The PDK used here is IHP SG13G2 with a modified .lib file: the timing, capacitance and power values were changed, while the .lef, .gds and wire RC files are unchanged. All results below are for the modified .lib, and differ from what the original PDK gives.

**config.mk**
```make
export PLATFORM = ihp-sg13g2
export DESIGN_NAME = addr_capture_fifo_flat
export DESIGN_NICKNAME = d
export VERILOG_FILES = /design/src/rtl/addr_capture_fifo_if.sv /design/src/rtl/addr_capture_fifo.sv /design/src/flat_wrapper.sv
export SDC_FILE = /design/constraint.sdc
export NUM_CORES = 1
export LEC_CHECK = 0
export ABC_CLOCK_PERIOD_IN_PS = 3500
export BUFFER_PORTS_ARGS = -buffer_cell sg13g2_buf_2
export CAP_MARGIN = 25
export CORE_MARGIN = 22
export CORE_UTILIZATION = 60
export DETAILED_ROUTE_END_ITERATION = 16
export GPL_TIMING_DRIVEN = 0
export LIB_FILES = /design/modified/sg13g2_stdcell_typ_1p20V_25C.lib
export PLACE_DENSITY_LB_ADDON = 0.15
export RECOVER_POWER = 25
export SLEW_MARGIN = 25
export SYNTH_ARGS = -nofsm -noshare
export SYNTH_HDL_FRONTEND = slang
export SYNTH_SLANG_ARGS = --single-unit
```
**constraint.sdc**
```tcl
create_clock -name clk -period 3.5 [get_ports clk]
set_input_delay 0.7 -clock clk [delete_from_list [all_inputs] [get_ports clk]]
set_output_delay 0.7 -clock clk [all_outputs]
set_load 0.02 [all_outputs]
```
**src/rtl/addr_capture_fifo_if.sv**
```systemverilog
// Capture-side and drain-side signals of addr_capture_fifo, grouped so the
// producer/consumer harness and the buffer share one bundle.
interface addr_capture_fifo_if #(
  parameter int WIDTH = 8,
  parameter int DEPTH = 10
);
  localparam int CNT_W = $clog2(DEPTH + 1);

  logic             clear;
  logic             en;
  logic [WIDTH-1:0] data;
  logic             in_ready;
  logic             out_valid;
  logic             out_ready;
  logic [WIDTH-1:0] out_data;
  logic [31:0]      addr;
  logic [CNT_W-1:0] count;
  logic             overflow;

  modport master (
    output clear, en, data, out_ready,
    input  in_ready, out_valid, out_data, addr, count, overflow
  );

  modport slave (
    input  clear, en, data, out_ready,
    output in_ready, out_valid, out_data, addr, count, overflow
  );
endinterface

```
**src/rtl/addr_capture_fifo.sv**
```systemverilog
// Capture buffer: tags each accepted word with a generated address (linear,
// wrapping or fixed) and queues {word, tag} in a DEPTH-entry FIFO.
module addr_capture_fifo #(
  parameter int          WIDTH     = 8,
  parameter int          DEPTH     = 10,
  parameter int          MODE      = 0,
  parameter logic [31:0] BASE_ADDR = 32'h0000_0000,
  parameter logic [31:0] STRIDE    = 32'd1,
  parameter int          WRAP_LEN  = 16
) (
  input logic               clk,
  input logic               rst,
  addr_capture_fifo_if.slave bus
);
  localparam int CNT_W    = $clog2(DEPTH + 1);
  localparam int PTR_W    = $clog2(DEPTH);
  localparam int IDX_W    = (WRAP_LEN > 1) ? $clog2(WRAP_LEN) : 1;
  localparam int EFF_MODE = (MODE == 1 || MODE == 2) ? MODE : 0;

  localparam logic [CNT_W-1:0] FULL_CNT = CNT_W'(DEPTH);
  localparam logic [PTR_W-1:0] LAST_PTR = PTR_W'(DEPTH - 1);
  localparam logic [IDX_W-1:0] LAST_IDX = IDX_W'(WRAP_LEN - 1);

  logic [WIDTH-1:0] data_mem_q [DEPTH];
  logic [31:0]      addr_mem_q [DEPTH];

  logic [PTR_W-1:0] wr_ptr_q, wr_ptr_d;
  logic [PTR_W-1:0] rd_ptr_q, rd_ptr_d;
  logic [CNT_W-1:0] count_q, count_d;
  logic             overflow_q, overflow_d;
  logic [31:0]      gen_addr_q, gen_addr_d;
  logic [IDX_W-1:0] wrap_idx_q, wrap_idx_d;

  logic        full, empty;
  logic        push, pop, drop;
  logic [31:0] tag;

  // clear outranks everything: an en during a clear is neither stored nor a drop
  always_comb begin
    full  = (count_q == FULL_CNT);
    empty = (count_q == '0);
    push  = bus.en && !full && !bus.clear;
    drop  = bus.en && full && !bus.clear;
    pop   = !empty && bus.out_ready && !bus.clear;
  end

  always_comb begin
    tag = gen_addr_q;
    if (EFF_MODE == 2) begin
      tag = BASE_ADDR;
    end
  end

  // Wrap mode keeps a running address and reloads BASE_ADDR at the window end,
  // which equals BASE_ADDR + idx*STRIDE without a multiplier.
  always_comb begin
    gen_addr_d = gen_addr_q;
    wrap_idx_d = wrap_idx_q;
    if (bus.clear) begin
      gen_addr_d = BASE_ADDR;
      wrap_idx_d = '0;
    end else if (push) begin
      case (EFF_MODE)
        1: begin
          if (wrap_idx_q == LAST_IDX) begin
            gen_addr_d = BASE_ADDR;
            wrap_idx_d = '0;
          end else begin
            gen_addr_d = gen_addr_q + STRIDE;
            wrap_idx_d = wrap_idx_q + IDX_W'(1);
          end
        end
        2: begin
          gen_addr_d = BASE_ADDR;
        end
        default: begin
          gen_addr_d = gen_addr_q + STRIDE;
        end
      endcase
    end
  end

  always_comb begin
    wr_ptr_d   = wr_ptr_q;
    rd_ptr_d   = rd_ptr_q;
    count_d    = count_q;
    overflow_d = overflow_q | drop;
    if (bus.clear) begin
      wr_ptr_d   = '0;
      rd_ptr_d   = '0;
      count_d    = '0;
      overflow_d = 1'b0;
    end else begin
      if (push) begin
        wr_ptr_d = (wr_ptr_q == LAST_PTR) ? '0 : wr_ptr_q + PTR_W'(1);
      end
      if (pop) begin
        rd_ptr_d = (rd_ptr_q == LAST_PTR) ? '0 : rd_ptr_q + PTR_W'(1);
      end
      case ({push, pop})
        2'b10:   count_d = count_q + CNT_W'(1);
        2'b01:   count_d = count_q - CNT_W'(1);
        default: count_d = count_q;
      endcase
    end
  end

  always_ff @(posedge clk or posedge rst) begin
    if (rst) begin
      wr_ptr_q   <= '0;
      rd_ptr_q   <= '0;
      count_q    <= '0;
      overflow_q <= 1'b0;
      gen_addr_q <= BASE_ADDR;
      wrap_idx_q <= '0;
    end else begin
      wr_ptr_q   <= wr_ptr_d;
      rd_ptr_q   <= rd_ptr_d;
      count_q    <= count_d;
      overflow_q <= overflow_d;
      gen_addr_q <= gen_addr_d;
      wrap_idx_q <= wrap_idx_d;
    end
  end

  // Storage needs no reset; the empty-gated outputs hide stale entries.
  always_ff @(posedge clk) begin
    if (push) begin
      data_mem_q[wr_ptr_q] <= bus.data;
      addr_mem_q[wr_ptr_q] <= tag;
    end
  end

  assign bus.in_ready  = !full;
  assign bus.out_valid = !empty;
  assign bus.out_data  = empty ? '0 : data_mem_q[rd_ptr_q];
  assign bus.addr      = empty ? '0 : addr_mem_q[rd_ptr_q];
  assign bus.count     = count_q;
  assign bus.overflow  = overflow_q;
endmodule

```
**src/flat_wrapper.sv**
```systemverilog
// flat-port wrapper written by rule: the top's interface ports become plain ports
module addr_capture_fifo_flat 
#(
  parameter int          WIDTH     = 8,
  parameter int          DEPTH     = 10,
  parameter int          MODE      = 0,
  parameter logic [31:0] BASE_ADDR = 32'h0000_0000,
  parameter logic [31:0] STRIDE    = 32'd1,
  parameter int          WRAP_LEN  = 16
)
  (clk, rst, bus_clear, bus_en, bus_data, bus_out_ready, bus_in_ready, bus_out_valid, bus_out_data, bus_addr, bus_count, bus_overflow);
  addr_capture_fifo_if #(.WIDTH(WIDTH), .DEPTH(DEPTH)) bus_i ();
  input logic clk;
  input logic rst;
  input wire logic [$bits(bus_i.clear)-1:0] bus_clear;
  input wire logic [$bits(bus_i.en)-1:0] bus_en;
  input wire logic [$bits(bus_i.data)-1:0] bus_data;
  input wire logic [$bits(bus_i.out_ready)-1:0] bus_out_ready;
  output wire logic [$bits(bus_i.in_ready)-1:0] bus_in_ready;
  output wire logic [$bits(bus_i.out_valid)-1:0] bus_out_valid;
  output wire logic [$bits(bus_i.out_data)-1:0] bus_out_data;
  output wire logic [$bits(bus_i.addr)-1:0] bus_addr;
  output wire logic [$bits(bus_i.count)-1:0] bus_count;
  output wire logic [$bits(bus_i.overflow)-1:0] bus_overflow;
  assign bus_i.clear = bus_clear;
  assign bus_i.en = bus_en;
  assign bus_i.data = bus_data;
  assign bus_i.out_ready = bus_out_ready;
  assign bus_in_ready = bus_i.in_ready;
  assign bus_out_valid = bus_i.out_valid;
  assign bus_out_data = bus_i.out_data;
  assign bus_addr = bus_i.addr;
  assign bus_count = bus_i.count;
  assign bus_overflow = bus_i.overflow;
  addr_capture_fifo #(.WIDTH(WIDTH), .DEPTH(DEPTH), .MODE(MODE), .BASE_ADDR(BASE_ADDR), .STRIDE(STRIDE), .WRAP_LEN(WRAP_LEN)) u_core (.clk(clk), .rst(rst), .bus(bus_i));
endmodule
```
**ihp-sg13g2_excerpts/config.mk**
```make
# From ihp-sg13g2/config.mk (excerpt)
# The design's config.mk overrides what is set with ?=.
export DONT_USE_CELLS += \
sg13g2_lgcp_1 \
sg13g2_sighold \
sg13g2_slgcp_1 \
sg13g2_dfrbp_2
export CORE_MARGIN ?= 17.5
export PLACE_DENSITY ?= 0.65
export MIN_ROUTING_LAYER    ?= Metal2
export MAX_ROUTING_LAYER    ?= Metal5
```
**ihp-sg13g2_excerpts/tech.lef**
```lef
# From ihp-sg13g2/lef/sg13g2_tech.lef (excerpt)
LAYER Metal2
  TYPE ROUTING ;
  DIRECTION VERTICAL ;
  PITCH 0.48 ;
  WIDTH 0.20 ;
END Metal2
LAYER Metal3
  TYPE ROUTING ;
  DIRECTION HORIZONTAL ;
  PITCH 0.42 ;
  WIDTH 0.20 ;
END Metal3
LAYER Metal4
  TYPE ROUTING ;
  DIRECTION VERTICAL ;
  PITCH 0.48 ;
  WIDTH 0.20 ;
END Metal4
LAYER Metal5
  TYPE ROUTING ;
  DIRECTION HORIZONTAL ;
  PITCH 0.42 ;
  WIDTH 0.20 ;
END Metal5
# From ihp-sg13g2/lef/sg13g2_stdcell.lef (excerpt)
SITE CoreSite
  CLASS CORE ;
  SIZE 0.48 BY 3.78 ;
END CoreSite
```
**ihp-sg13g2_excerpts/setRC.tcl**
```tcl
# From ihp-sg13g2/setRC.tcl (excerpt)
# Resistance in kohm and capacitance in pF, per um of wire. Final timing uses extracted values instead.
set_layer_rc -layer Metal2 -resistance 2.53519E-03 -capacitance 1.69121E-04
set_layer_rc -layer Metal3 -resistance 1.54329E-03 -capacitance 1.82832E-04
set_layer_rc -layer Metal4 -resistance 6.31424E-04 -capacitance 1.66454E-04
set_layer_rc -layer Metal5 -resistance 6.84051E-04 -capacitance 8.57431E-05
set_wire_rc -signal -resistance 2.07259E-03 -capacitance 1.73072E-04
set_wire_rc -clock -resistance 2.48603E-03 -capacitance 1.44812E-04
```
**ihp-sg13g2_excerpts/modified/cells.lib**
```liberty
/* modified .lib (not the original values) */
/* Excerpt of the modified library that the flow read. It holds, for a selection of cell families,
   the type with the most total area after synthesis of the first run. It also covers part of the
   worst setup path after layout of the first run. Some of that path's arcs have their delay table,
   with only the index points near the path's slews and loads. Of an arc's conditions, only those
   that set its delay on the path are kept. Further tables are examples, with their first few index
   points only. Other cells, attributes and tables are omitted. */
/* /design/modified/sg13g2_stdcell_typ_1p20V_25C.lib (modified) */
library (sg13g2_stdcell_typ_1p20V_25C) {
  delay_model : table_lookup;
  capacitive_load_unit (1,pf);
  leakage_power_unit : "1pW";
  time_unit : "1ns";
  voltage_unit : "1V";
  nom_voltage : 1.2;
  power_lut_template (POWER_7x7ds1) {
    variable_1 : input_transition_time;
    variable_2 : total_output_net_capacitance;
  }
  lu_table_template (TIMING_DELAY_7x7ds1) {
    variable_1 : input_net_transition;
    variable_2 : total_output_net_capacitance;
  }
  power_lut_template (passive_POWER_7x1ds1) {
    variable_1 : input_transition_time;
  }
  cell (sg13g2_a21oi_1) {
    area : 9.072;
    cell_leakage_power : 107.608;
    pin (Y) {
      direction : "output";
      function : "!((A1*A2)+B1)";
      max_capacitance : 0.3;
      timing () {
        related_pin : "A1";
        timing_sense : negative_unate;
        timing_type : combinational;
        cell_rise (TIMING_DELAY_7x7ds1) {
          index_1 ("0.0186, 0.0966, 0.174");
          index_2 ("0.001, 0.0234");
          values ( \
            "0.045972, 0.175129", \
            "0.0711948, 0.206939", \
            "0.0850019, 0.233683" \
          );
        }
      }
    }
    pin (A1) {
      direction : "input";
      capacitance : 0.00283308;
    }
    pin (A2) {
      direction : "input";
      capacitance : 0.00286652;
    }
    pin (B1) {
      direction : "input";
      capacitance : 0.00270559;
    }
  }
  cell (sg13g2_and4_1) {
    area : 14.5152;
    cell_leakage_power : 124.565;
    pin (X) {
      direction : "output";
      function : "(A*B*C*D)";
      max_capacitance : 0.3;
      timing () {
        related_pin : "A";
        timing_sense : positive_unate;
        timing_type : combinational;
        cell_rise (TIMING_DELAY_7x7ds1) {
          index_1 ("0.0186, 0.0966, 0.174");
          index_2 ("0.001, 0.0234");
          values ( \
            "0.118334, 0.204516", \
            "0.149614, 0.23651", \
            "0.175162, 0.263011" \
          );
        }
      }
    }
    pin (A) {
      direction : "input";
      capacitance : 0.00267784;
    }
    pin (B) {
      direction : "input";
      capacitance : 0.00282024;
    }
    pin (C) {
      direction : "input";
      capacitance : 0.00281504;
    }
    pin (D) {
      direction : "input";
      capacitance : 0.00282404;
    }
  }
  cell (sg13g2_buf_1) {
    area : 7.2576;
    cell_leakage_power : 121.349;
    pin (X) {
      direction : "output";
      function : "A";
      max_capacitance : 0.3;
      internal_power () {
        related_pin : "A";
        rise_power (POWER_7x7ds1) {
          index_1 ("0.0186, 0.0966");
          index_2 ("0.001, 0.0234");
          values ( \
            "0.00680016, 0.00728806", \
            "0.00647723, 0.00687714" \
          );
        }
      }
    }
    pin (A) {
      direction : "input";
      capacitance : 0.00235393;
    }
  }
  cell (sg13g2_buf_2) {
    area : 9.072;
    pin (X) {
      direction : "output";
      function : "A";
      max_capacitance : 0.6;
      timing () {
        related_pin : "A";
        timing_sense : positive_unate;
        timing_type : combinational;
        cell_rise (TIMING_DELAY_7x7ds1) {
          index_1 ("0.0186, 0.0966, 0.174, 0.3294, 0.6408");
          index_2 ("0.001, 0.0468, 0.078");
          values ( \
            "0.0403692, 0.0908654, 0.122376", \
            "0.067326, 0.118601, 0.150077", \
            "0.0847678, 0.137109, 0.168633", \
            "0.11001, 0.165396, 0.196407", \
            "0.144675, 0.207179, 0.237865" \
          );
        }
      }
    }
    pin (A) {
      direction : "input";
      capacitance : 0.00272403;
    }
  }
  cell (sg13g2_dfrbpq_1) {
    area : 48.9888;
    cell_leakage_power : 301.204;
    pin (Q) {
      direction : "output";
      function : "IQ";
      max_capacitance : 0.3;
      timing () {
        related_pin : "CLK";
        timing_sense : non_unate;
        timing_type : rising_edge;
        cell_rise (TIMING_DELAY_7x7ds1) {
          index_1 ("0.0186, 0.0966");
          index_2 ("0.001, 0.0234");
          values ( \
            "0.15006, 0.212694", \
            "0.186128, 0.249314" \
          );
        }
      }
    }
    pin (CLK) {
      direction : "input";
      capacitance : 0.00304665;
      internal_power () {
        rise_power (passive_POWER_7x1ds1) {
          index_1 ("0.0186, 0.0966");
          values ( \
            "0.0125934, 0.012153" \
          );
        }
      }
    }
    pin (D) {
      direction : "input";
      capacitance : 0.00156158;
    }
    pin (RESET_B) {
      direction : "input";
      capacitance : 0.00559533;
    }
    ff (IQ,IQN) {
      clear : "RESET_B'";
      clocked_on : "CLK";
      next_state : "D";
    }
  }
  cell (sg13g2_inv_1) {
    area : 5.4432;
    cell_leakage_power : 35.9118;
    pin (Y) {
      direction : "output";
      function : "!(A)";
      max_capacitance : 0.3;
      timing () {
        related_pin : "A";
        timing_sense : negative_unate;
        timing_type : combinational;
        cell_rise (TIMING_DELAY_7x7ds1) {
          index_1 ("0.0186, 0.0966");
          index_2 ("0.001, 0.0234, 0.039");
          values ( \
            "0.0143953, 0.0594278, 0.0896959", \
            "0.0278834, 0.0891653, 0.120639" \
          );
        }
      }
    }
    pin (A) {
      direction : "input";
      capacitance : 0.00286745;
    }
  }
  cell (sg13g2_mux2_1) {
    area : 18.144;
    cell_leakage_power : 165.047;
    pin (X) {
      direction : "output";
      function : "(!S*A0)+(S*A1)";
      max_capacitance : 0.3;
      timing () {
        related_pin : "A0";
        timing_sense : positive_unate;
        timing_type : combinational;
        cell_rise (TIMING_DELAY_7x7ds1) {
          index_1 ("0.0186, 0.0966");
          index_2 ("0.001, 0.0234, 0.039");
          values ( \
            "0.0855388, 0.162, 0.210062", \
            "0.12399, 0.200812, 0.248977" \
          );
        }
      }
      internal_power () {
        related_pin : "S";
        rise_power (POWER_7x7ds1) {
          index_1 ("0.0186, 0.0966, 0.174");
          index_2 ("0.001, 0.0234");
          values ( \
            "0.00726142, 0.0075659", \
            "0.00718834, 0.00747738", \
            "0.00716338, 0.00739578" \
          );
        }
      }
    }
    pin (A0) {
      direction : "input";
      capacitance : 0.00350349;
    }
    pin (A1) {
      direction : "input";
      capacitance : 0.00363461;
    }
    pin (S) {
      direction : "input";
      capacitance : 0.00636339;
    }
  }
  cell (sg13g2_nand3_1) {
    area : 9.072;
    cell_leakage_power : 82.8256;
    pin (Y) {
      direction : "output";
      function : "!(A*B*C)";
      max_capacitance : 0.3;
      timing () {
        related_pin : "C";
        timing_sense : negative_unate;
        timing_type : combinational;
        cell_rise (TIMING_DELAY_7x7ds1) {
          index_1 ("0.0186, 0.0966");
          index_2 ("0.001, 0.0234");
          values ( \
            "0.0295034, 0.0901405", \
            "0.0580484, 0.131216" \
          );
        }
      }
    }
    pin (A) {
      direction : "input";
      capacitance : 0.00325414;
    }
    pin (B) {
      direction : "input";
      capacitance : 0.00340072;
    }
    pin (C) {
      direction : "input";
      capacitance : 0.00336646;
    }
  }
  cell (sg13g2_nor2_1) {
    area : 7.2576;
    cell_leakage_power : 47.2664;
    pin (Y) {
      direction : "output";
      function : "!(A+B)";
      max_capacitance : 0.3;
      timing () {
        related_pin : "B";
        timing_sense : negative_unate;
        timing_type : combinational;
        cell_rise (TIMING_DELAY_7x7ds1) {
          index_1 ("0.0186, 0.0966");
          index_2 ("0.001, 0.0234, 0.039");
          values ( \
            "0.0347348, 0.164526, 0.252817", \
            "0.0571519, 0.199124, 0.287513" \
          );
        }
      }
    }
    pin (A) {
      direction : "input";
      capacitance : 0.003588;
    }
    pin (B) {
      direction : "input";
      capacitance : 0.00344449;
    }
  }
  cell (sg13g2_o21ai_1) {
    area : 9.072;
    cell_leakage_power : 113.976;
    pin (Y) {
      direction : "output";
      function : "!((A1+A2)*B1)";
      max_capacitance : 0.3;
      timing () {
        related_pin : "B1";
        timing_sense : negative_unate;
        timing_type : combinational;
        when : "(!A1 * A2)";
        cell_fall (TIMING_DELAY_7x7ds1) {
          index_1 ("0.0186, 0.0966");
          index_2 ("0.001, 0.0234, 0.039");
          values ( \
            "0.0314485, 0.129184, 0.195376", \
            "0.0528583, 0.169852, 0.23704" \
          );
        }
      }
    }
    pin (A1) {
      direction : "input";
      capacitance : 0.00411329;
    }
    pin (A2) {
      direction : "input";
      capacitance : 0.00407553;
    }
    pin (B1) {
      direction : "input";
      capacitance : 0.00391575;
    }
  }
  cell (sg13g2_or3_1) {
    area : 12.7008;
    cell_leakage_power : 107.292;
    pin (X) {
      direction : "output";
      function : "(A+B+C)";
      max_capacitance : 0.3;
      timing () {
        related_pin : "A";
        timing_sense : positive_unate;
        timing_type : combinational;
        cell_rise (TIMING_DELAY_7x7ds1) {
          index_1 ("0.0186, 0.0966");
          index_2 ("0.001, 0.0234, 0.039");
          values ( \
            "0.0619741, 0.126909, 0.168871", \
            "0.101224, 0.166538, 0.208461" \
          );
        }
      }
    }
    pin (A) {
      direction : "input";
      capacitance : 0.00262017;
    }
    pin (B) {
      direction : "input";
      capacitance : 0.00255291;
    }
    pin (C) {
      direction : "input";
      capacitance : 0.00242711;
    }
  }
  cell (sg13g2_tiehi) {
    area : 7.2576;
    cell_leakage_power : 49.3562;
    pin (L_HI) {
      direction : "output";
      function : "1";
    }
  }
  cell (sg13g2_xnor2_1) {
    area : 14.5152;
    cell_leakage_power : 140.232;
    pin (Y) {
      direction : "output";
      function : "!(A^B)";
      max_capacitance : 0.3;
      timing () {
        related_pin : "A";
        timing_sense : non_unate;
        timing_type : combinational;
        cell_rise (TIMING_DELAY_7x7ds1) {
          index_1 ("0.0186, 0.0966, 0.174");
          index_2 ("0.001, 0.0234");
          values ( \
            "0.0348135, 0.119306", \
            "0.0524402, 0.139893", \
            "0.0633902, 0.157675" \
          );
        }
      }
    }
    pin (A) {
      direction : "input";
      capacitance : 0.00562179;
    }
    pin (B) {
      direction : "input";
      capacitance : 0.00508831;
    }
  }
}
```
# results with the modified .lib
## Use of the excerpt's cells after synthesis of the first run

Cells by type:

| cell | number | area of all instances (sq um) |
|---|---|---|
| dfrbpq_1 | 445 | 21800.0 |
| mux2_1 | 442 | 8019.6 |
| buf_1 | 132 | 958.0 |
| nor2_1 | 90 | 653.2 |
| nand3_1 | 62 | 562.5 |
| buf_2 | 59 | 535.2 |
| o21ai_1 | 45 | 408.2 |
| xnor2_1 | 27 | 391.9 |
| a21oi_1 | 10 | 90.7 |
| inv_1 | 15 | 81.6 |
| and4_1 | 3 | 43.5 |
| or3_1 | 3 | 38.1 |
| tiehi | 1 | 7.3 |
| types not in the excerpt (15) | 239 | 4619.5 |
| total | 1573 | 38209.4 |

## Worst setup path after layout of the first run, arc by arc

Extracted parasitics: loads include the wires, and delays are computed at the effective capacitance, not at the whole load.

- Path type: reg2out
- Launch clock arrival: 0.2334 ns

Arcs:

| cell | pins | edges | wire delay to the input (ns) | slew at the input (ns) | fanout | load capacitance (pF) | arc delay (ns) |
|---|---|---|---|---|---|---|---|
| dfrbpq_1 | CLK -> Q | rise -> rise | 0.0000 | 0.0198 | 1 | 0.0035 | 0.1577 |
| buf_1 | A -> X | rise -> rise | 0.0000 | 0.0252 | 3 | 0.0140 | 0.0652 |
| buf_1 | A -> X | rise -> rise | 0.0001 | 0.0468 | 8 | 0.0749 | 0.1943 |
| buf_1 | A -> X | rise -> rise | 0.0016 | 0.2219 | 3 | 0.0479 | 0.1788 |
| buf_1 | A -> X | rise -> rise | 0.0002 | 0.1444 | 8 | 0.1275 | 0.3236 |
| buf_2 | A -> X | rise -> rise | 0.0015 | 0.3742 | 3 | 0.0174 | 0.1351 |
| buf_1 | A -> X | rise -> rise | 0.0001 | 0.0412 | 8 | 0.0519 | 0.1467 |
| buf_1 | A -> X | rise -> rise | 0.0002 | 0.1554 | 3 | 0.0310 | 0.1342 |
| buf_1 | A -> X | rise -> rise | 0.0003 | 0.0956 | 8 | 0.0560 | 0.1718 |
| nand2_1 | A -> Y | rise -> fall | 0.0019 | 0.1675 | 1 | 0.0039 | 0.0771 |
| nand3_1 | C -> Y | fall -> rise | 0.0000 | 0.0557 | 1 | 0.0065 | 0.0594 |
| o21ai_1 | B1 -> Y | rise -> fall | 0.0001 | 0.0551 | 1 | 0.0081 | 0.0754 |
| nor2_1 | B -> Y | fall -> rise | 0.0001 | 0.0886 | 1 | 0.0129 | 0.1298 |
| buf_2 | A -> X | rise -> rise | 0.0003 | 0.1291 | 1 | 0.0238 | 0.1002 |

- Arrival: 2.1895 ns
- Data required time: 2.8000 ns
- Setup slack: 0.6105 ns

# results with the modified .lib
==> out/summary.log, run 1 <==
[run_status] result of the run finished clean
[floorplan] ports placed on the boundary 60
[setup_path] worst reg-to-reg path cell count 11
[final_layout] number of antenna diodes 0
[pwr] Pwr Density 322 nW/um^2
[setup_path] arrival time of data at the critical path endpoint 2.19 ns
[final_layout] fraction of final layout cells sized beyond drive strength 1 6.37%
[floorplan] die boundary width 296 microns
[drt] average wire per cell in the routed design 34.2 microns
[synth] cells after synthesis 1,573
[setup_path] type of the worst setup path reg2out
[floorplan] Starting Density 60.8%
[timing] maximum achievable frequency 346 MHz
[drt] final routed wirelength across all metal layers 76,100 microns
[setup_path] startpoint of the worst-slack reg-to-reg timing path u_core.bus.count[0]$_DFFE_PP0P_
[floorplan] standard-cell row count 66
[drt] DR DRC count 0
[floorplan] Die Outline Area 87,800 sq um
[drt] via total after detailed routing 13,587
[setup_path] endpoint of the worst register-to-register path u_core.data_mem_q[2][5]$_DFFE_PP_
[min_path] class of the tightest hold or removal check reg2reg
[global_routing] overall global routing resource usage 11.2%
[global_routing] global-route wire length before repair 114,000 microns
[setup_path] worst endpoint required time 2.80 ns
[timing] final worst path period share 82.6%
[timing] count of endpoints failing hold in the final timing report 0
[drt] average via count per standard cell 6.10
[clocking] CTS Hold Buffers Added 0
[place] placement-stage worst setup slack 0.929 ns
[global_routing] number of antenna violations at the first check in global routing 0
[pwr] Worst IR Drop VDD 9.65 mV
[run] number of max-capacitance violations reported 0
[synth] proportion of netlist area held by the largest area contributor 57.1%
[place] Buffers on Ports 48
[clocking] post-cts repair resize count 0
[synth] synthesized flop and latch total 445
[global_routing] largest net degree at the start of global routing 9
[drt] initial detailed-routing violation count 689
[clocking] Post-CTS Setup Inserts 0
[synth] library cell with the largest summed area after synthesis sg13g2_dfrbpq_1
[clocking] clock buffers created by TritonCTS 65
[synth] sequential share of the synthesized area 57.1%
[final_layout] non-filler cells in the finished layout 2,229
[setup_path] CP Capture Type output pin
[clocking] clock insertion delay at the later pin of the skew report 0.23 ns
[clocking] number of buffers between clock root and the deepest sink 3
[clocking] clock transition at the registers of the reported paths 0.02 ns
[timing] unrepaired setup endpoints after global routing no
[drt] antenna viol nets, final 0
[clocking] CTS sink count 445
[global_routing] via count of the first global-routing pass 14,576
[final_layout] number of filler instances in the final layout 2,599
[synth] most area-consuming cells after synthesis sg13g2_dfrbpq_1 57%, sg13g2_mux2_1 21%, sg13g2_mux4_1 8.0%, sg13g2_buf_1 2.5%, sg13g2_nor2_1 1.7%
[min_path] launch point of the worst hold path u_core.gen_addr_q[31]$_DFFE_PP0P_
[floorplan] placeable core region 62,900 sq um
[floorplan] Die Y 296 microns
[timing] minimum clock period 2.89 ns
[pwr] logic gate share of total power 12.5%
[final_layout] most common library cell in the layout ignoring fill and taps sg13g2_dfrbpq_1
[pwr] static leakage 1140 nW
[drt] count of TritonRoute iterations in the first routing pass 5
[synth] Synth Cell Area 38,200 sq um
[timing] Max Transition Viols Final 0
[clocking] count of H-tree levels built during CTS 3
[timing] final number of setup-violating endpoints 0
[global_routing] aggregate global routing overflow 0
[timing] relative max-transition margin 82.6%
[synth] Avg Synthesized Cell Area 24.3 sq um
[place] number of placed cells counting well taps 2,163
[place] Routability Congestion 0.485
[timing] max-fanout violation count 0
[final_layout] commonest cells after routing, fill and taps aside 445 x sg13g2_dfrbpq_1, 442 x sg13g2_mux2_1, 400 x sg13g2_tiehi, 311 x sg13g2_buf_1, 90 x sg13g2_nor2_1
[place] HPWL after DPL 56,600 microns
[pwr] net load switching power 0.00250 W
[timing] transition time at the pin with the least slew margin 0.436 ns
[timing] post-route clock skew 0.00890 ns
[synth] number of distinct standard cells referenced by the synthesized netlist 28
[final_layout] final core area utilization 71.9%
[pwr] fraction of power consumed by the clock network 31.1%
[final_layout] Total Nets Final 2,243
[min_path] instance count along the most critical hold path 2
[setup_path] worst setup slack for register-to-register paths 1.56 ns
[clocking] Clock Root Buffer sg13g2_buf_8
[timing] setup slack after layout 0.611 ns
[final_layout] post-synthesis to final-layout area growth 18.4%
[setup_path] largest fanout on the critical path 8
[setup_path] Critical Path Start Type flip-flop
[pwr] internal power 0.0121 W
[timing] summed negative setup slack over all endpoints 0 ns
[pwr] switching power share of the total 17.1%
[min_path] worst-case hold path end point u_core.gen_addr_q[31]$_DFFE_PP0P_
[floorplan] tap cell count 0
[pwr] relative contribution of sequential cells to total power 56.4%
[pwr] total power draw 0.0146 W
[clocking] TritonCTS clock tree built
[synth] number of synthesis warnings 1
==> flip-flops by register name, summed over array words and instances (netlist names) <==
name and cells:
u_core.gen_addr_q 32, u_core.rd_ptr_q 4, u_core.bus.overflow 1, u_core.wr_ptr_q 4, u_core.bus.count 4, u_core.data_mem_q 80
u_core.addr_mem_q 320
==> critical path: stages (launching register included) <==
cell	delay, ns
sg13g2_dfrbpq_1	0.16
sg13g2_buf_1	0.07
sg13g2_buf_1	0.19
sg13g2_buf_1	0.18
sg13g2_buf_1	0.32
sg13g2_buf_2	0.14
sg13g2_buf_1	0.15
sg13g2_buf_1	0.13
sg13g2_buf_1	0.17
sg13g2_nand2_1	0.08
sg13g2_nand3_1	0.06
sg13g2_o21ai_1	0.08
sg13g2_nor2_1	0.13
sg13g2_buf_2	0.10
==> cell usage after synthesis (all sizes together) <==
master,instances
a21o,4
xor2,8
nor2b,4
or2,2
and4,3
nor3,12
nand2,53
nor4,16
nand4,10
inv,15
or3,3
mux2,442
a21oi,10
xnor2,27
nand2b,40
mux4,80
or4,2
buf,196
nand3,62
and3,1
tiehi,1
nor2,90
o21ai,45
and2,2
dfrbpq,445
==> per-layer routing <==
layer,share of wire (%),track usage [%],routed length (microns),vias to the layer above
Metal1,-,-,-,6897
Metal2,53,27.7,40500,6415
Metal3,44,18.0,33800,263
Metal4,2.3,0.219,1730,12
Metal5,0.15,0,112,-
==> worst max-delay path by stage <==
| stage | start | end |
|---|---|---|
| 6_report | u_core.rd_ptr_q[0]$_DFFE_PP0P_ | bus_out_data[6] |
| 5_1_grt | u_core.rd_ptr_q[0]$_DFFE_PP0P_ | bus_out_data[6] |
| 4_1_cts | u_core.rd_ptr_q[0]$_DFFE_PP0P_ | bus_out_data[6] |
| 3_5_place_dp | u_core.rd_ptr_q[0]$_DFFE_PP0P_ | bus_out_data[6] |
| 3_3_place_gp | u_core.rd_ptr_q[1]$_DFFE_PP0P_ | bus_addr[31] |
| 2_1_floorplan | u_core.rd_ptr_q[0]$_DFFE_PP0P_ | bus_addr[0] |
==> power by group through the flow <==
stage | clock network [W] | registers [W] | logic [W]
after global placement | 0 | 0.00826 | 0.00169
after CTS | 0.00452 | 0.00822 | 0.00182
after global routing | 0.00470 | 0.00822 | 0.00191
after floorplan | 0 | 0.00824 | 0.00130
final | 0.00453 | 0.00822 | 0.00182
after detailed placement | 0 | 0.00826 | 0.00181
==> per-stage QoR <==
stage,instance area [sq um],hold WS (ns)
detailed placement,42600,0.283
CTS,45400,0.290
finish,45200,0.287
floorplan,41100,0.261
global placement,41500,0.273
global route,45200,0.318
==> layout make-up <==
| class | instances | area, sq um | area share, % |
|---|---|---|---|
| Timing Repair Buffer | 191 | 1460 | 3.23 |
| Tie cell | 400 | 2900 | 6.42 |
| Inverter | 15 | 81.6 | 0.181 |
| Clock buffer | 66 | 2780 | 6.14 |
| Buffer | 196 | 1530 | 3.38 |
| Sequential cell | 445 | 21800 | 48.2 |
| Multi-Input combinational cell | 916 | 14700 | 32.5 |
==> cells by family (layout without fill, tap and decap cells) <==
group / after synthesis / in the layout / synth area share (%)
muxes: 522 / 522 / 29.0
DFF: 445 / 445 / 57.1
and+or+nand+nor: 300 / 300 / 6.76
buffers and inverters: 211 / 468 / 4.43
AOI/OAI and AO/OA: 59 / 59 / 1.44
xor gates and xnor gates: 35 / 35 / 1.33
other: 1 / 400 / 0.0190
(Power assumes the default switching activity.)
==> run 2: changes to the inputs <==
--- a/config.mk
+++ b/config.mk
@@ -5,7 +5,7 @@
 export SDC_FILE = /design/constraint.sdc
 export NUM_CORES = 1
 export LEC_CHECK = 0
-export ABC_CLOCK_PERIOD_IN_PS = 3500
+export ABC_CLOCK_PERIOD_IN_PS = 2700
 export BUFFER_PORTS_ARGS = -buffer_cell sg13g2_buf_2
 export CAP_MARGIN = 25
 export CORE_MARGIN = 22
==> constraint.sdc (replaced) <==
create_clock -name clk -period 2.7 [get_ports clk]
set_input_delay 0.54 -clock clk [delete_from_list [all_inputs] [get_ports clk]]
set_output_delay 0.54 -clock clk [all_outputs]
set_load 0.02 [all_outputs]
# results with the modified .lib
==> run 2 against run 1 <==
Global-route usage unchanged. Clock-buffer cell count did not move. Final cell count unchanged. Via count hardly changed. Die area unchanged. Sequential power increased by 30%. Flip-flop and latch count is the same. First-iteration DRC count is 1.2% lower. Utilization barely moved. Final area about the same. Largest power group unchanged. Highest routed layer unchanged.
==> out/summary.log, run 2 (synthesized netlist as in run 1, its figures left out) <==
[setup_path] arrival time of data at the critical path endpoint 2.02 ns [-0.17 ns]
[floorplan] standard-cell row count 66 [unchanged]
[clocking] CTS Hold Buffers Added 0 [unchanged]
[clocking] clock buffers created by TritonCTS 65 [unchanged]
[final_layout] number of flip-flops under the largest register name 320 [unchanged]
[drt] final routed wirelength across all metal layers 76,100 microns [about the same]
[timing] minimum clock period 2.56 ns
[timing] final number of setup-violating endpoints 0 [unchanged]
[drt] average wire per cell in the routed design 34.2 microns [about the same]
[global_routing] busiest metal layer after global routing Metal2
[floorplan] placeable core region 62,900 sq um [unchanged]
[timing] count of endpoints failing hold in the final timing report 0 [unchanged]
[drt] WL Metal3 33,800 microns [about the same]
[global_routing] Metal4 Track Usage GR 0.219% [unchanged]
[final_layout] number of antenna diodes 0 [unchanged]
[drt] via total after detailed routing 13,575 [-0.088%]
[clocking] clock transition at the registers of the reported paths 0.02 ns [about the same]
[drt] wl on Metal2 40,400 microns [-0.23%]
[timing] summed negative setup slack over all endpoints 0 ns [unchanged]
[timing] unrepaired setup endpoints after global routing no
[timing] maximum achievable frequency 390 MHz
[run] number of max-capacitance violations reported 0 [unchanged]
[final_layout] fraction of final layout cells sized beyond drive strength 1 6.42% [+0.045 points]
[place] number of placed cells counting well taps 2,163 [unchanged]
[global_routing] number of antenna violations at the first check in global routing 0 [unchanged]
[setup_path] Worst path most repeated cell sg13g2_buf_1
[drt] count of TritonRoute iterations in the first routing pass 5 [unchanged]
[final_layout] Biggest register u_core.addr_mem_q
[global_routing] overall global routing resource usage 11.2% [unchanged]
[timing] Max Transition Viols Final 0 [unchanged]
[timing] post-route clock skew 0.00883 ns [-0.0000751 ns]
[clocking] clock insertion delay at the later pin of the skew report 0.23 ns [about the same]
[setup_path] type of the worst setup path reg2out
[setup_path] critical path cell sequence buf_1 > buf_1 > buf_2 > buf_1 > mux4_1 > mux2_1 > o21ai_1 > nor2_1 > buf_2
[setup_path] slowest cell delay on critical path 0.37 ns [+0.05 ns]
[floorplan] tap cell count 0 [unchanged]
[place] Routability Congestion 0.485 [unchanged]
[final_layout] commonest cells after routing, fill and taps aside 445 x sg13g2_dfrbpq_1, 442 x sg13g2_mux2_1, 400 x sg13g2_tiehi, 310 x sg13g2_buf_1, 90 x sg13g2_nor2_1
[global_routing] aggregate global routing overflow 0 [unchanged]
[final_layout] non-filler cells in the finished layout 2,229 [unchanged]
[global_routing] largest net degree at the start of global routing 9 [unchanged]
[pwr] Worst IR Drop VDD 12.5 mV [+30%]
[timing] transition time at the pin with the least slew margin 0.439 ns [+0.00306 ns]
[drt] initial detailed-routing violation count 681 [-1.2%]
[floorplan] Starting Density 60.8% [unchanged]
[place] HPWL after DPL 56,600 microns [unchanged]
[pwr] total power draw 0.0189 W [+30%]
[pwr] Pwr Density 417 nW/um^2 [+30%]
[setup_path] largest fanout on the critical path 8 [unchanged]
[drt] antenna viol nets, final 0 [unchanged]
[final_layout] final core area utilization 71.9% [about the same]
[final_layout] most common library cell in the layout ignoring fill and taps sg13g2_dfrbpq_1
[pwr] static leakage 1140 nW [about the same]
[setup_path] worst endpoint required time 2.16 ns [-0.64 ns]
[drt] routed wl Metal4 1830 microns [+5.6%]
[setup_path] Critical Path Start Type flip-flop
[drt] DR DRC count 0 [unchanged]
[drt] average via count per standard cell 6.09 [about the same]
[floorplan] ports placed on the boundary 60 [unchanged]
[clocking] Clock Root Buffer sg13g2_buf_8
[clocking] count of H-tree levels built during CTS 3 [unchanged]
[global_routing] global-route wire length before repair 114,000 microns [unchanged]
[final_layout] post-synthesis to final-layout area growth 18.4% [about the same]
[timing] max-fanout violation count 0 [unchanged]
[timing] relative max-transition margin 82.5% [-0.12 points]
[clocking] number of buffers between clock root and the deepest sink 3 [unchanged]
[setup_path] cell family with the largest share of critical-path delay buffers and inverters
[floorplan] Die Y 296 microns [unchanged]
[global_routing] via count of the first global-routing pass 14,576 [unchanged]
[final_layout] Top Registers u_core.addr_mem_q: 320 flops, u_core.data_mem_q: 80 flops, u_core.gen_addr_q: 32 flops
[setup_path] slowest stage cell, crit path sg13g2_mux4_1
[run_status] result of the run finished clean
[setup_path] CP Capture Type output pin
[global_routing] Metal2 track utilization from global routing 27.7% [unchanged]
[final_layout] Non-Filler Cell Area, Final 45,200 sq um [about the same]
[final_layout] Total Nets Final 2,243 [unchanged]
[floorplan] Die Outline Area 87,800 sq um [unchanged]
[floorplan] die boundary width 296 microns [unchanged]
[setup_path] worst setup slack for register-to-register paths 0.77 ns [-0.79 ns]
[place] placed inst area 42,600 sq um [unchanged]
[clocking] TritonCTS clock tree built
[global_routing] grt Metal3 use 18.0% [unchanged]
[clocking] CTS sink count 445 [unchanged]
[timing] final worst path period share 94.8%
[place] Buffers on Ports 48 [unchanged]
[min_path] class of the tightest hold or removal check reg2reg
[setup_path] worst path bufs/invs 5 [-4]
-- run 2: cell types whose count changed in the layout (fill, tap and decap cells not counted) --
cell,before,now
sg13g2_buf_2,73,74
sg13g2_buf_1,311,310
-- run 2: worst register-to-register path: cells and delay by family (launching register included) --
family / cells / stage delay, ns
compound gates: 1 / 0.12
buf+inv: 6 / 0.73
simple gates: 3 / 0.52
mux: 1 / 0.22
flops: 1 / 0.23
-- run 2: area by class of cell --
type | count | area [sq um]
Inverter | 15 | 81.6
Sequential cell | 445 | 21800
Buffer | 196 | 1530
Clock buffer | 66 | 2780
Tie cell | 400 | 2900
Multi-Input combinational cell | 916 | 14700
Fill cell | 2598 | 17600
Timing Repair Buffer | 191 | 1460
-- run 2: power by group --
group	total [W]	internal [W]	switching [W]
Combinational	0.00236	0.00118	0.00118
Clock	0.00587	0.00391	0.00196
Sequential	0.0107	0.0106	0.0000955
-- run 2: worst paths after layout --
kind / from / cells past startpoint / endpoint
max: u_core.rd_ptr_q[0]$_DFFE_PP0P_ / 9 / bus_addr[23]
min: u_core.gen_addr_q[31]$_DFFE_PP0P_ / 2 / u_core.gen_addr_q[31]$_DFFE_PP0P_
max reg2reg: u_core.bus.count[0]$_DFFE_PP0P_ / 11 / u_core.data_mem_q[2][5]$_DFFE_PP_
min reg2reg: u_core.gen_addr_q[31]$_DFFE_PP0P_ / 2 / u_core.gen_addr_q[31]$_DFFE_PP0P_
max in group asynchronous: rst / 5 / u_core.rd_ptr_q[2]$_DFFE_PP0P_
min in group asynchronous: rst / 4 / u_core.gen_addr_q[7]$_DFFE_PP0P_
-- run 2: timing repair --
item / CTS / global route
endpoints found under the setup margin: 0 / 24
resized for setup: 0 / 1
hold endpoints to repair: 0 / 0
setup buffers: 0 / 0
-- run 2: per-layer routing --
layer	share of wire (%)	vias up
Metal1	-	6898
Metal2	53	6408
Metal3	44	261
Metal4	2.4	8
Metal5	0.14	-
-- run 2: metrics by stage --
| stage | hold slack [ns] | setup WS [ns] |
|---|---|---|
| after global routing | 0.318 | 0.00860 |
| final | 0.285 | 0.139 |
| after global placement | 0.273 | 0.618 |
| after floorplan | 0.261 | 1.02 |
| after detailed placement | 0.283 | 0.289 |
| after CTS | 0.290 | 0.0129 |
